[src/rtl/uart_rx.sv]
// uart_rx: 8N1-style UART receiver with mid-bit sampling, valid/ack handshake, framing and overrun flags
//   clk_i       clock
//   rst_i       synchronous reset, active-high
//   Rx          asynchronous serial input, idle high
//   rx_ack_i    consumer took data_o (only while rx_valid_o=1)
//   data_o      last good byte
//   rx_valid_o  data_o holds an unacknowledged byte
//   frame_err_o one-cycle pulse when the stop bit is sampled low
//   overrun_o   sticky: a byte landed on top of an unacknowledged one
//   busy_o      receiver is inside a frame
module uart_rx #(
   parameter int  DW        = 8,
   parameter real CLOCK     = 100e6,
   parameter int  BAUD_RATE = 20000000
) (
   input  logic          clk_i,
   input  logic          rst_i,
   input  logic          Rx,
   input  logic          rx_ack_i,
   output logic [DW-1:0] data_o,
   output logic          rx_valid_o,
   output logic          frame_err_o,
   output logic          overrun_o,
   output logic          busy_o
);
   localparam int BAUD_COUNTER = $rtoi(CLOCK / BAUD_RATE);
   localparam int BRW          = $clog2(BAUD_COUNTER + 1);
   localparam int HALF         = BAUD_COUNTER / 2;
   localparam int IW           = (DW > 1) ? $clog2(DW) : 1;
   localparam logic [BRW-1:0] HALF_CNT = BRW'(HALF - 1);
   localparam logic [BRW-1:0] LAST_CNT = BRW'(BAUD_COUNTER - 1);
   localparam logic [IW-1:0]  LAST_BIT = IW'(DW - 1);

   typedef enum logic [1:0] {IDLE, START, DATA, STOP} state_t;

   state_t          state_q, state_d;
   logic [1:0]      sync_q;
   logic [BRW-1:0]  bcnt_q, bcnt_d;
   logic [IW-1:0]   bit_idx_q, bit_idx_d;
   logic [DW-1:0]   shift_q, shift_d;
   logic [DW-1:0]   data_q, data_d;
   logic            valid_q, valid_d;
   logic            ferr_q, ferr_d;
   logic            ovr_q, ovr_d;
   logic            rx_s, data_tick, stop_tick, good, bad;

   assign rx_s = sync_q[1];

   always_ff @(posedge clk_i) begin
      if (rst_i) begin
         state_q   <= IDLE;
         sync_q    <= '1;
         bcnt_q    <= '0;
         bit_idx_q <= '0;
         shift_q   <= '0;
         data_q    <= '0;
         valid_q   <= 1'b0;
         ferr_q    <= 1'b0;
         ovr_q     <= 1'b0;
      end else begin
         state_q   <= state_d;
         sync_q    <= {sync_q[0], Rx};
         bcnt_q    <= bcnt_d;
         bit_idx_q <= bit_idx_d;
         shift_q   <= shift_d;
         data_q    <= data_d;
         valid_q   <= valid_d;
         ferr_q    <= ferr_d;
         ovr_q     <= ovr_d;
      end
   end

   // START re-checks the line at its mid-point so a short low glitch falls back to IDLE
   always_comb begin
      state_d = state_q;
      case (state_q)
         IDLE:    if (!rx_s) state_d = START;
         START:   if (bcnt_q == HALF_CNT) state_d = rx_s ? IDLE : DATA;
         DATA:    if (bcnt_q == LAST_CNT && bit_idx_q == LAST_BIT) state_d = STOP;
         STOP:    if (bcnt_q == LAST_CNT) state_d = IDLE;
         default: state_d = IDLE;
      endcase
   end

   always_comb begin
      data_tick = (state_q == DATA) && (bcnt_q == LAST_CNT);
      stop_tick = (state_q == STOP) && (bcnt_q == LAST_CNT);
      good      = stop_tick && rx_s;
      bad       = stop_tick && !rx_s;
      bcnt_d    = (state_q == IDLE || state_d != state_q || data_tick) ? '0 : bcnt_q + 1'b1;
      bit_idx_d = (state_q == START) ? '0 : data_tick ? bit_idx_q + 1'b1 : bit_idx_q;
      shift_d   = data_tick ? {rx_s, shift_q[DW-1:1]} : shift_q;
      data_d    = good ? shift_q : data_q;
      // an ack coinciding with a good stop lets the new byte through without overrun
      valid_d   = good | (valid_q & ~rx_ack_i);
      ovr_d     = ovr_q | (good & valid_q & ~rx_ack_i);
      ferr_d    = bad;
      busy_o    = state_q != IDLE;
   end

   assign data_o      = data_q;
   assign rx_valid_o  = valid_q;
   assign frame_err_o = ferr_q;
   assign overrun_o   = ovr_q;
endmodule

[config.mk]
export PLATFORM = ihp-sg13g2
export DESIGN_NAME = uart_rx
export DESIGN_NICKNAME = d
export VERILOG_FILES = /design/src/rtl/uart_rx.sv
export SDC_FILE = /design/constraint.sdc
export NUM_CORES = 1
export LEC_CHECK = 0
export ABC_CLOCK_PERIOD_IN_PS = 1000
export BUFFER_PORTS_ARGS = -buffer_cell sg13g2_buf_2
export CAP_MARGIN = 20
export CORE_UTILIZATION = 50
export CTS_CLUSTER_DIAMETER = 50
export DETAILED_ROUTE_END_ITERATION = 10
export GPL_TIMING_DRIVEN = 0
export PLACE_DENSITY = 0.75
export SKIP_CTS_REPAIR_TIMING = 1
export SLEW_MARGIN = 25
export SYNTH_ARGS = -nofsm -noshare
export SYNTH_HDL_FRONTEND = slang
export SYNTH_SLANG_ARGS = --single-unit
[constraint.sdc]
create_clock -name clk_i -period 1 [get_ports clk_i]
set_clock_uncertainty 0.1 [all_clocks]
set_input_delay 0.15 -clock clk_i [delete_from_list [all_inputs] [get_ports clk_i]]
set_output_delay 0.15 -clock clk_i [all_outputs]
set_load 0.01 [all_outputs]
== Yosys cells after proc, flatten, opt, wreduce, memory -nomap -nowiden ==
Index checks and enable logic that the tools add are counted.

* Bitwise logic cells: 6
* Equal/unequal tests: 7
* Multiplexer cells: 6
* Reductions and logical operators: 12
* Add/sub/neg operators: 2

{| class="wikitable"
|+ Operator list
! cell !! count
|-
| 2-bit two-way mux || 5
|-
| 2-bit case mux with 4 select lines || 1
|-
| 3-bit by 1-bit adder with 3-bit output (second input constant) || 2
|-
| 3-bit equality test (second input constant) || 2
|-
| 1-bit logical AND || 5
|-
| 2-bit equality test (second input constant) || 2
|-
| 2-bit OR reduction || 2
|-
| 1-bit AND || 3
|-
| 3-bit by 1-bit equality test with 1-bit output (second input constant) || 1
|-
| 2-bit by 1-bit equality test with 1-bit output (second input constant) || 1
|-
| 2-bit zero test || 1
|-
| 1-bit logical OR || 2
|-
| 2-bit != test || 1
|-
| 1-bit bitwise OR || 2
|-
| 2-bit nonzero test || 1
|-
| 1-bit zero test || 1
|-
| 1-bit NOT || 1
|}

* Input port bits: 4
* Output and inout port bits: 12
* Logic and storage cells: 42
* Register bits after elaboration: 29

== Logic depth before layout (Yosys ltp) ==
Gate-level depths: netlist of run 1.

* Depth after elaboration: 8
* Mapped depth: 5
* Gate-level depth less buffers: 4

== Worst setup path after synthesis of run 1 ==
Ideal clock, no wire load.

* Path kind: reg2reg
* Start point: register bcnt_q[0]
* End point: register data_q[1], in the netlist data_o[1]
* Slack: -0.066 ns
* Cell stages (with the launch flop): 6
* Data arrival time: 0.839 ns
* Data required time: 0.773 ns
* Clock period less this slack: 1.066 ns
* Setup time: 0.127 ns
* Path buffers: 1
* Path through: dfrbpq_1 nand3b_1 nor3_2 buf_8 nand2_2 a21oi_2

* Longest elaborated chain between the ends: 3

{| class="wikitable"
|+ RTL lines
! element !! line !! RTL
|-
| from (decl) || 38 || <nowiki>logic [BRW-1:0] bcnt_q, bcnt_d;</nowiki>
|-
| from (signal assigned) || 63 || <nowiki>bcnt_q <= bcnt_d;</nowiki>
|-
| 3-bit equality test || 87 || <nowiki>stop_tick = (state_q == STOP) && (bcnt_q == LAST_CNT);</nowiki>
|-
| 1-bit logical AND || 87 ||
|-
| 1-bit logical AND || 88 || <nowiki>good = stop_tick && rx_s;</nowiki>
|-
| to (signal assigned) || 66 || <nowiki>data_q <= data_d;</nowiki>
|-
| to (decl) || 41 || <nowiki>logic [DW-1:0] data_q, data_d;</nowiki>
|}

Every way passes these cells.
A chain may end at the register's enable or synchronous reset.

== Worst setup path in the final report of run 1 ==
* Start point: register bcnt_q[0]
* End point: register data_q[4], in the netlist data_o[4]

Same word-level chain as after synthesis.

==> flow_summary.json, run 1 <==
{
  "status": "finished, violations left",
  "violations": "setup timing",
  "crit_end": "data_o[4]",
  "rsz0062_at_grt": "true",
  "grt_pass1_vias": 1078,
  "clkPwrFrac_pct": 29.1,
  "finalNetCount": 221,
  "yosysUniqueCellTypes": 23,
  "synth_seq_cells": 29,
  "p_leak_uw": 0.107,
  "diodes": 0,
  "routed-wl-metal4_um": 92,
  "grt_usage_pct": 5.45,
  "irDropWorstVdd_mv": 8.53,
  "syn_area_per_cell_um2": 17.9,
  "ys_top_cells_by_area": "dfrbpq_1 (58%), nand2_1 (5.6%), a21oi_2 (5.3%)",
  "drv_fanout": 0,
  "critPathCaptureType": "register",
  "grt_max_degree": 9,
  "io_pins": 16,
  "fmax_ghz": 0.838,
  "firstDrtPassIters": 4,
  "power_frac_seq_pct": 68.3,
  "synth_top_area_cell": "dfrbpq_1",
  "metal2Wirelength_um": 2400,
  "placed_cells": 185,
  "p_sw_uw": 332,
  "r2r_slack_ns": -0.19,
  "routedWlPerCell_um": 19.0,
  "post-route-period-util_pct": 119,
  "clkTransAtPathRegs_ns": 0.04,
  "antenna_found_initial": 0,
  "start_kind": "register",
  "insertion_delay_ns": 0.22,
  "drt_iter0_markers": 36,
  "yosysTopAreaCellShare_pct": 58.1,
  "clock_sinks": 29,
  "overflow": 0,
  "power.internal_uw": 1970,
  "startpoint": "bcnt_q[0]",
  "setup_ws_ns": -0.193,
  "drtAntennaViolNets": 0,
  "yosys_most_used_dff": "dfrbpq_1",
  "slew_violations": 0,
  "grt_pass1_wl_um": 6320,
  "synthToLayoutAreaGrowth_pct": 37.1,
  "core_area_mm2": 0.00474,
  "powerDensity_mw_per_mm2": 687,
  "fin_setup_tns_ns": -1.93,
  "tightest_slew_ns": 0.234,
  "ctsRootBufferMaster": "buf_4",
  "fin_cells": 222,
  "arrival_ns": 1.18,
  "dr_wl_metal3_um": 1730,
  "rows": 18,
  "cap_violations": 0,
  "die_area_mm2": 0.0110,
  "globalplace.congestion": 0.490,
  "setup_violations": 17,
  "yosys_warnings": 1,
  "numCtsBuffers": 9,
  "pre_cts_slack_ns": -0.581,
  "h-tree-depth": 3,
  "r2r_cells": 8,
  "utilization_pct": 70.8,
  "worstSetupPathType": "register to register",
  "port_buffers": 14,
  "slew_headroom_pct": 90.7,
  "synthTopCellsByCount": "dfrbpq_1 (29), nand2_1 (19), nand2b_1 (14)",
  "worst_r2r_endpoint": "data_o[4]",
  "total_power_uw": 2300,
  "taps": 0,
  "synth_area_mm2": 0.00245,
  "final.min_clock_period_ns": 1.19,
  "start_util_pct": 51.6,
  "hold_viol": 0,
  "routed_wl_um": 4220,
  "drc": 0,
  "reg2reg_from": "bcnt_q[0]",
  "critPathRequiredTime_ns": 0.99,
  "tritoncts": "built",
  "die_h_um": 105,
  "via_per_inst": 5.06,
  "cts_buffer_depth": 2,
  "vias": 1124,
  "switching_share_pct": 14.4,
  "drive_gt1_share_pct": 32.9,
  "yosysMostFrequentCell": "dfrbpq_1",
  "hold_class": "primary input to register",
  "dp_hpwl_um": 2800,
  "ys_seq_area_share_pct": 58.1,
  "combPwrFrac_pct": 2.7,
  "synthCells": 137,
  "die_x_um": 105,
  "critPathMaxFanout": 8
}
[critical path, cell delays in order, from the launching register on]
cell	delay, ns
dfrbpq_2	0.19
buf_8	0.08
nand3b_1	0.17
nor3_2	0.17
buf_8	0.12
buf_16	0.07
buf_16	0.07
nand2_2	0.05
a21oi_2	0.06
[flip-flops by register name, indices dropped and copies added (netlist names)]
register     cells
frame_err_o      1
sync_q           2
bit_idx_q        3
state_q          2
shift_q          8
bcnt_q           3
overrun_o        1
rx_valid_o       1
data_o           8
[placed cells by master, fill, tap and decap left out, drive strengths merged]
cell type and n:
o21ai 4, dlygate4sd3 1, or2 5, nor3 6, nand3b 2, nor2 7
nor2b 1, nand3 3, dfrbpq 29, xnor2 3, nand2b 14, a21o 1
buf 58, tiehi 29, inv 9, nand2 27, nor4 1, a21oi 22
[layer usage]
| layer | share of wire, % | vias up | GRT usage (%) |
|---|---|---|---|
| Metal5 | 0 | - | 0 |
| Metal4 | 2.2 | 0 | 0 |
| Metal3 | 41 | 20 | 8.22 |
| Metal2 | 57 | 494 | 14.3 |
| Metal1 | - | 610 | - |
[stage by stage]
| step | cell area, um^2 | hold slack [ns] |
|---|---|---|
| after floorplan | 2650 | 0.155 |
| after global placement | 2780 | 0.169 |
| after detailed placement | 2830 | 0.146 |
| after CTS | 3000 | -0.00290 |
| after global routing | 3350 | 0.0540 |
| final | 3350 | 0.0589 |
[logic make-up (layout without fill, tap and decap cells)]
group | Yosys count | after routing | synth area share (%)
AND/OR/NAND/NOR | 66 | 66 | 24.2
AO/OA/AOI/OAI | 27 | 27 | 12.2
buffers and inverters | 11 | 68 | 3.49
other | 1 | 29 | 0.297
flip-flops | 29 | 29 | 58.1
XOR/XNOR | 3 | 3 | 1.78
[cell type report]
class | instances | area, um^2
multi-input combinational | 96 | 1010
buffer | 4 | 67.1
timing repair buffer | 42 | 432
sequential | 29 | 1430
clock inverter | 3 | 16.3
fill | 222 | 1380
clock buffer | 13 | 160
inverter | 6 | 32.7
tie | 29 | 210
[power by group through the flow]
stage               sequential (uW)  clock (uW)  combinational [uW]
floorplan                      1590           0                36.2
global placement               1590           0                45.2
detailed placement             1590           0                50.2
CTS                            1570         694                50.8
global route                   1570         749                69.2
finish                         1570         670                61.2
[worst min-delay path by stage]
stage	start	endpoint	cells after the start
2_1_floorplan	Rx	sync_q[0]	1
3_3_place_gp	sync_q[0]	sync_q[1]	1
3_5_place_dp	bcnt_q[0]	bcnt_q[0]	1
4_1_cts	Rx	sync_q[0]	2
5_1_grt	rx_ack_i	rx_valid_o	4
6_report	rx_ack_i	rx_valid_o	4
Power figures use the tool's default switching activity.
==> run 2: changes to the inputs <==
Settings changed: CORE_MARGIN set to 35, REMOVE_ABC_BUFFERS set to 1, SLEW_MARGIN 25 to unset.
==> run 2 against run 1 <==
- the flow still finishes with violations (setup timing)
- utilization up 1.9 points
- critical endpoint is now data_o[5]
- global-route usage down 2.7 points
- maximum frequency up 5.2%
- final area down 3.0%
- largest cell class unchanged
- flip-flop and latch count unchanged
- clock power down 9.1%
- register-to-register slack better by 0.06 ns
- setup slack better by 0.058 ns
- routed wire length down 0.97%
- combinational power up 1%
- critical path type unchanged
==> flow_summary.json, run 2 (synthesized netlist as in run 1, its figures left out) <==
{
  "status": "finished, violations left",
  "violations": "setup timing",
  "insertion_delay_ns": 0.21,
  "holdWs_ns": 0.0652,
  "worst_r2r_endpoint": "data_o[5]",
  "synthToLayoutAreaGrowth_pct": 33.0,
  "whs_endpoint": "rx_valid_o",
  "critPathMaxFanout": 8,
  "power_frac_seq_pct": 70.1,
  "ctsRootBufferMaster": "buf_4",
  "routedWlPerCell_um": 19.4,
  "tritoncts": "built",
  "placed_cells": 183,
  "final.min_clock_period_ns": 1.14,
  "r2r_slack_ns": -0.14,
  "final_cell_mix": "tiehi (29), dfrbpq_1 (25), buf_1 (20)",
  "drt_iter0_markers": 39,
  "drtAntennaViolNets": 0,
  "slowest_delay_ns": 0.19,
  "clkPwrFrac_pct": 27.1,
  "slew_headroom_pct": 91.0,
  "arrival_ns": 1.12,
  "die_area_mm2": 0.0196,
  "drive_gt1_share_pct": 34.4,
  "critPathCaptureType": "register",
  "irDropWorstVdd_mv": 6.82,
  "powerDensity_mw_per_mm2": 690,
  "p_sw_uw": 316,
  "port_buffers": 15,
  "finalNetCount": 218,
  "utilization_pct": 72.7,
  "critPathRequiredTime_ns": 0.98,
  "cap_violations": 0,
  "diodes": 0,
  "taps": 0,
  "numCtsBuffers": 9,
  "drc": 0,
  "clock_sinks": 29,
  "vias": 1067,
  "hold_depth": 4,
  "die_h_um": 140,
  "firstDrtPassIters": 4,
  "globalplace.congestion": 0.500,
  "crit_slowest_cell": "dfrbpq_2",
  "setup_ws_ns": -0.135,
  "grt_max_degree": 9,
  "cts_buffer_depth": 2,
  "drv_fanout": 0,
  "antenna_found_initial": 0,
  "rows": 17,
  "hold_class": "primary input to register",
  "power.internal_uw": 1930,
  "combPwrFrac_pct": 2.8,
  "cpLargestDelayFamily": "simple AND/OR/NAND/NOR gates",
  "h-tree-depth": 3,
  "via_per_inst": 4.96,
  "hp-start": "rx_ack_i",
  "clkTransAtPathRegs_ns": 0.04,
  "io_pins": 16,
  "routed_wl_um": 4180,
  "r2r_cells": 7,
  "switching_share_pct": 14.1,
  "start_util_pct": 54.7,
  "reg2reg_from": "bcnt_q[0]",
  "grt_use_metal2_pct": 6.64,
  "slew_violations": 0,
  "metal4_usage_pct": 0,
  "critPathMostFrequentCell": "buf_8",
  "worstSetupPathType": "register to register",
  "die_x_um": 140,
  "core_area_mm2": 0.00447,
  "grt_usage_pct": 2.77,
  "cp_cell_sequence": "buf_8 -> nand3b_1 -> nor3_2 -> buf_2 -> buf_8 -> nand2b_1 -> a21oi_2",
  "fmax_ghz": 0.881,
  "grt_busiest_layer": "Metal2",
  "setup_violations": 21,
  "tightest_slew_ns": 0.225,
  "grt_pass1_vias": 1036,
  "overflow": 0,
  "use_metal3_pct": 4.64,
  "grt_pass1_wl_um": 6020,
  "start_kind": "register",
  "fin_cells": 215,
  "critical_path_buf_inv_count": 3,
  "p_leak_uw": 0.0934,
  "post-route-period-util_pct": 114,
  "final_common_cell": "tiehi",
  "rsz0062_at_grt": "true",
  "dp_hpwl_um": 2940,
  "hold_viol": 0
}
==> run 2: through the flow <==
step | instance area (um^2) | power [uW] | setup WS, ns | TNS (ns)
final | 3250 | 2240 | -0.135 | -1.86
after CTS | 2940 | 2250 | -0.348 | -5.11
after global placement | 2730 | 1630 | -0.474 | -5.75
after floorplan | 2600 | 1620 | -0.251 | -2.42
after global routing | 3250 | 2320 | -0.187 | -2.75
after detailed placement | 2790 | 1640 | -0.331 | -4.74
==> run 2: routing by layer <==
layer | part of all wire (%) | up-vias | routed length, um
Metal5 | 0 | - | 0
Metal4 | 1.4 | 0 | 58
Metal3 | 43 | 13 | 1790
Metal2 | 56 | 455 | 2330
Metal1 | - | 599 | -
==> run 2: power by group through the flow <==
stage	logic (uW)	registers (uW)	clock network [uW]
floorplan	27.1	1590	0
global route	69.1	1570	678
CTS	50.2	1570	627
global placement	44.2	1590	0
finish	62.0	1570	609
detailed placement	50.0	1590	0
==> run 2: final cells by class <==
class                           count  area, um^2
Clock buffer                        9         131
Clock inverter                      3        16.3
Fill cell                         208        1220
Inverter                            6        32.7
Multi-Input combinational cell     96        1010
Sequential cell                    29        1430
Tie cell                           29         210
Timing Repair Buffer               43         425
==> run 2: worst min-delay path, delay by kind of cell <==
kind                   cells  cell delay, ns
AND/OR/NAND/NOR            3            0.14
buffers and inverters      1            0.05
==> run 2: how the worst max path moves through the flow <==
| stage | from | endpoint | cells after the start |
|---|---|---|---|
| final | bcnt_q[0] | data_o[5] | 7 |
| after global placement | bcnt_q[0] | data_o[4] | 4 |
| after detailed placement | bcnt_q[0] | data_o[5] | 6 |
| after global routing | bcnt_q[0] | data_o[2] | 7 |
| after CTS | bcnt_q[0] | data_o[5] | 6 |
| after floorplan | bcnt_q[0] | data_o[0] | 4 |
==> run 3: changes to the inputs <==
Settings changed: ABC_AREA set to 1.
==> run 3 against run 2 <==
- the flow still finishes with violations (setup timing)
- global-route usage about the same
- register-to-register slack improved by 0.11 ns
- via count barely moved
- critical path depth unchanged
- final cell count grew 1.9%
- largest cell class unchanged
==> flow_summary.json, run 3 <==
{
  "fmax_ghz": 0.978,
  "ctsRootBufferMaster": "buf_4",
  "grt_usage_pct": 2.77,
  "yosysMostFrequentCell": "dfrbpq_1",
  "power.internal_uw": 1920,
  "port_buffers": 15,
  "powerDensity_mw_per_mm2": 703,
  "critPathRequiredTime_ns": 0.98,
  "worstSetupPathType": "register to register",
  "violations": "setup timing",
  "synth_area_mm2": 0.00247,
  "drive_gt1_share_pct": 28.8,
  "setup_violations": 10,
  "rsz0062_at_grt": "true",
  "power_frac_seq_pct": 70.5,
  "io_pins": 16,
  "arrival_ns": 1.01,
  "grt_pass1_vias": 1008,
  "hold_viol": 0,
  "p_sw_uw": 306,
  "synth_seq_cells": 29,
  "firstDrtPassIters": 4,
  "ys_seq_area_share_pct": 57.4,
  "start_util_pct": 54.9,
  "final.min_clock_period_ns": 1.02,
  "r2r_cells": 7,
  "cap_violations": 0,
  "post-route-period-util_pct": 102,
  "pre_cts_slack_ns": -0.205,
  "die_area_mm2": 0.0197,
  "cts_buffer_depth": 2,
  "place_area_mm2": 0.00280,
  "die_x_um": 140,
  "hold_class": "primary input to register",
  "antenna_found_initial": 0,
  "grt_pass1_wl_um": 6020,
  "status": "finished, violations left",
  "synthToLayoutAreaGrowth_pct": 28.3,
  "rows": 17,
  "core_area_mm2": 0.00450,
  "drt_iter0_markers": 62,
  "syn_area_per_cell_um2": 17.3,
  "tritoncts": "built",
  "vias": 1066,
  "reg2reg_from": "bcnt_q[2]",
  "via_per_inst": 4.87,
  "drtAntennaViolNets": 0,
  "switching_share_pct": 13.7,
  "whs_endpoint": "overrun_o",
  "design_area_mm2": 0.00317,
  "start_kind": "register",
  "drv_fanout": 0,
  "taps": 0,
  "dp_hpwl_um": 2970,
  "synthCells": 143,
  "grt_max_degree": 9,
  "h-tree-depth": 3,
  "overflow": 0,
  "yosys_warnings": 1,
  "finalNetCount": 222,
  "ys_top_cells_by_area": "dfrbpq_1 (57%), nor2_1 (6.7%), nor3_2 (6.6%)",
  "irDropWorstVdd_mv": 4.25,
  "total_power_uw": 2230,
  "fill_cells": 206,
  "drc": 0,
  "numCtsBuffers": 9,
  "final_cell_mix": "tiehi (29), dfrbpq_1 (25), nor2_1 (19), buf_1 (19), inv_1 (18)",
  "p_leak_uw": 0.103,
  "insertion_delay_ns": 0.21,
  "clkPwrFrac_pct": 27.0,
  "r2r_slack_ns": -0.02,
  "combPwrFrac_pct": 2.5,
  "tightest_slew_ns": 0.217,
  "yosysUniqueCellTypes": 23,
  "worst_r2r_endpoint": "data_o[6]",
  "hp-start": "rx_ack_i",
  "die_h_um": 140,
  "hold_depth": 4,
  "routedWlPerCell_um": 18.9,
  "yosys_most_used_dff": "dfrbpq_1",
  "final_common_cell": "tiehi",
  "slew_headroom_pct": 91.4,
  "holdWs_ns": 0.0553,
  "slew_violations": 0,
  "fin_setup_tns_ns": -0.130,
  "setup_ws_ns": -0.0222,
  "synthTopCellsByCount": "dfrbpq_1 (29), nor2_1 (23), inv_1 (16)",
  "routed_wl_um": 4140,
  "synth_top_area_cell": "dfrbpq_1",
  "clkTransAtPathRegs_ns": 0.04,
  "globalplace.congestion": 0.495,
  "critPathMaxFanout": 8,
  "diodes": 0,
  "clock_sinks": 29,
  "critPathCaptureType": "register",
  "yosysTopAreaCellShare_pct": 57.4
}
==> run 3: changes by cell type in the layout (fill, tap and decap cells not counted), sizes merged, moves of 2 or more <==
cell,delta
nor2,+20
nand2,-15
inv,+13
nand2b,-10
a21oi,-8
nor3,+6
o21ai,+5
or2,-5
nor2b,+3
buf,-2
nand3,+2
xnor2,-2
==> run 3: worst max-delay path by stage <==
stage,startpoint,to,cells after the start
after detailed placement,state_q[1],shift_q[5],8
after floorplan,state_q[1],bit_idx_q[2],6
final,bcnt_q[2],data_o[6],7
after global placement,bcnt_q[2],data_o[3],5
after CTS,state_q[1],shift_q[5],8
after global routing,state_q[1],bit_idx_q[0],7
==> run 3: power groups by stage <==
stage          clock network (uW)  logic, uW  registers, uW
2_1_floorplan                   0       30.0           1590
3_3_place_gp                    0       45.7           1590
3_5_place_dp                    0       49.4           1590
4_1_cts                       614       49.6           1570
5_1_grt                       653       65.1           1570
6_report                      601       55.7           1570
==> run 3: final cells by class <==
| type | instances | area (um^2) | share of cell area [%] |
|---|---|---|---|
| clock inverters | 3 | 16.3 | 0.515 |
| clock buffers | 9 | 131 | 4.12 |
| tie cells | 29 | 210 | 6.63 |
| multi-input cells | 89 | 876 | 27.6 |
| repair buffers | 41 | 394 | 12.4 |
| inverters | 19 | 118 | 3.72 |
| flip-flops and latches | 29 | 1430 | 45.0 |
==> run 3: logic make-up after synthesis <==
| kind of cell | count (synthesis) | synth area share (%) |
|---|---|---|
| AO/OA/AOI/OAI | 23 | 8.88 |
| XOR/XNOR | 1 | 0.587 |
| buffers and inverters | 24 | 7.41 |
| flip-flops | 29 | 57.4 |
| other | 1 | 0.293 |
| AND/OR/NAND/NOR | 65 | 25.4 |
==> run 3: layer usage <==
layer   vias up  global-route usage [%]  routed length (um)
Metal5        -                       0                   0
Metal2      443                    6.79                2350
Metal3       20                    4.50                1690
Metal4        0                       0                  94
Metal1      603                       -                   -
==> run 3: worst max-delay path: stages (launching register included) <==
cell,delay (ns)
dfrbpq_2,0.20
inv_4,0.03
nor3_2,0.15
nand2_2,0.10
nor2_2,0.10
buf_8,0.11
nor2_1,0.04
nor3_2,0.06
==> run 3: metrics by stage <==
stage | utilization [%] | instances
2_1_floorplan | - | 166
3_3_place_gp | 60.9 | 181
3_5_place_dp | 62.2 | 189
4_1_cts | 65.4 | 201
5_1_grt | 70.5 | 219
6_report | 70.5 | 219
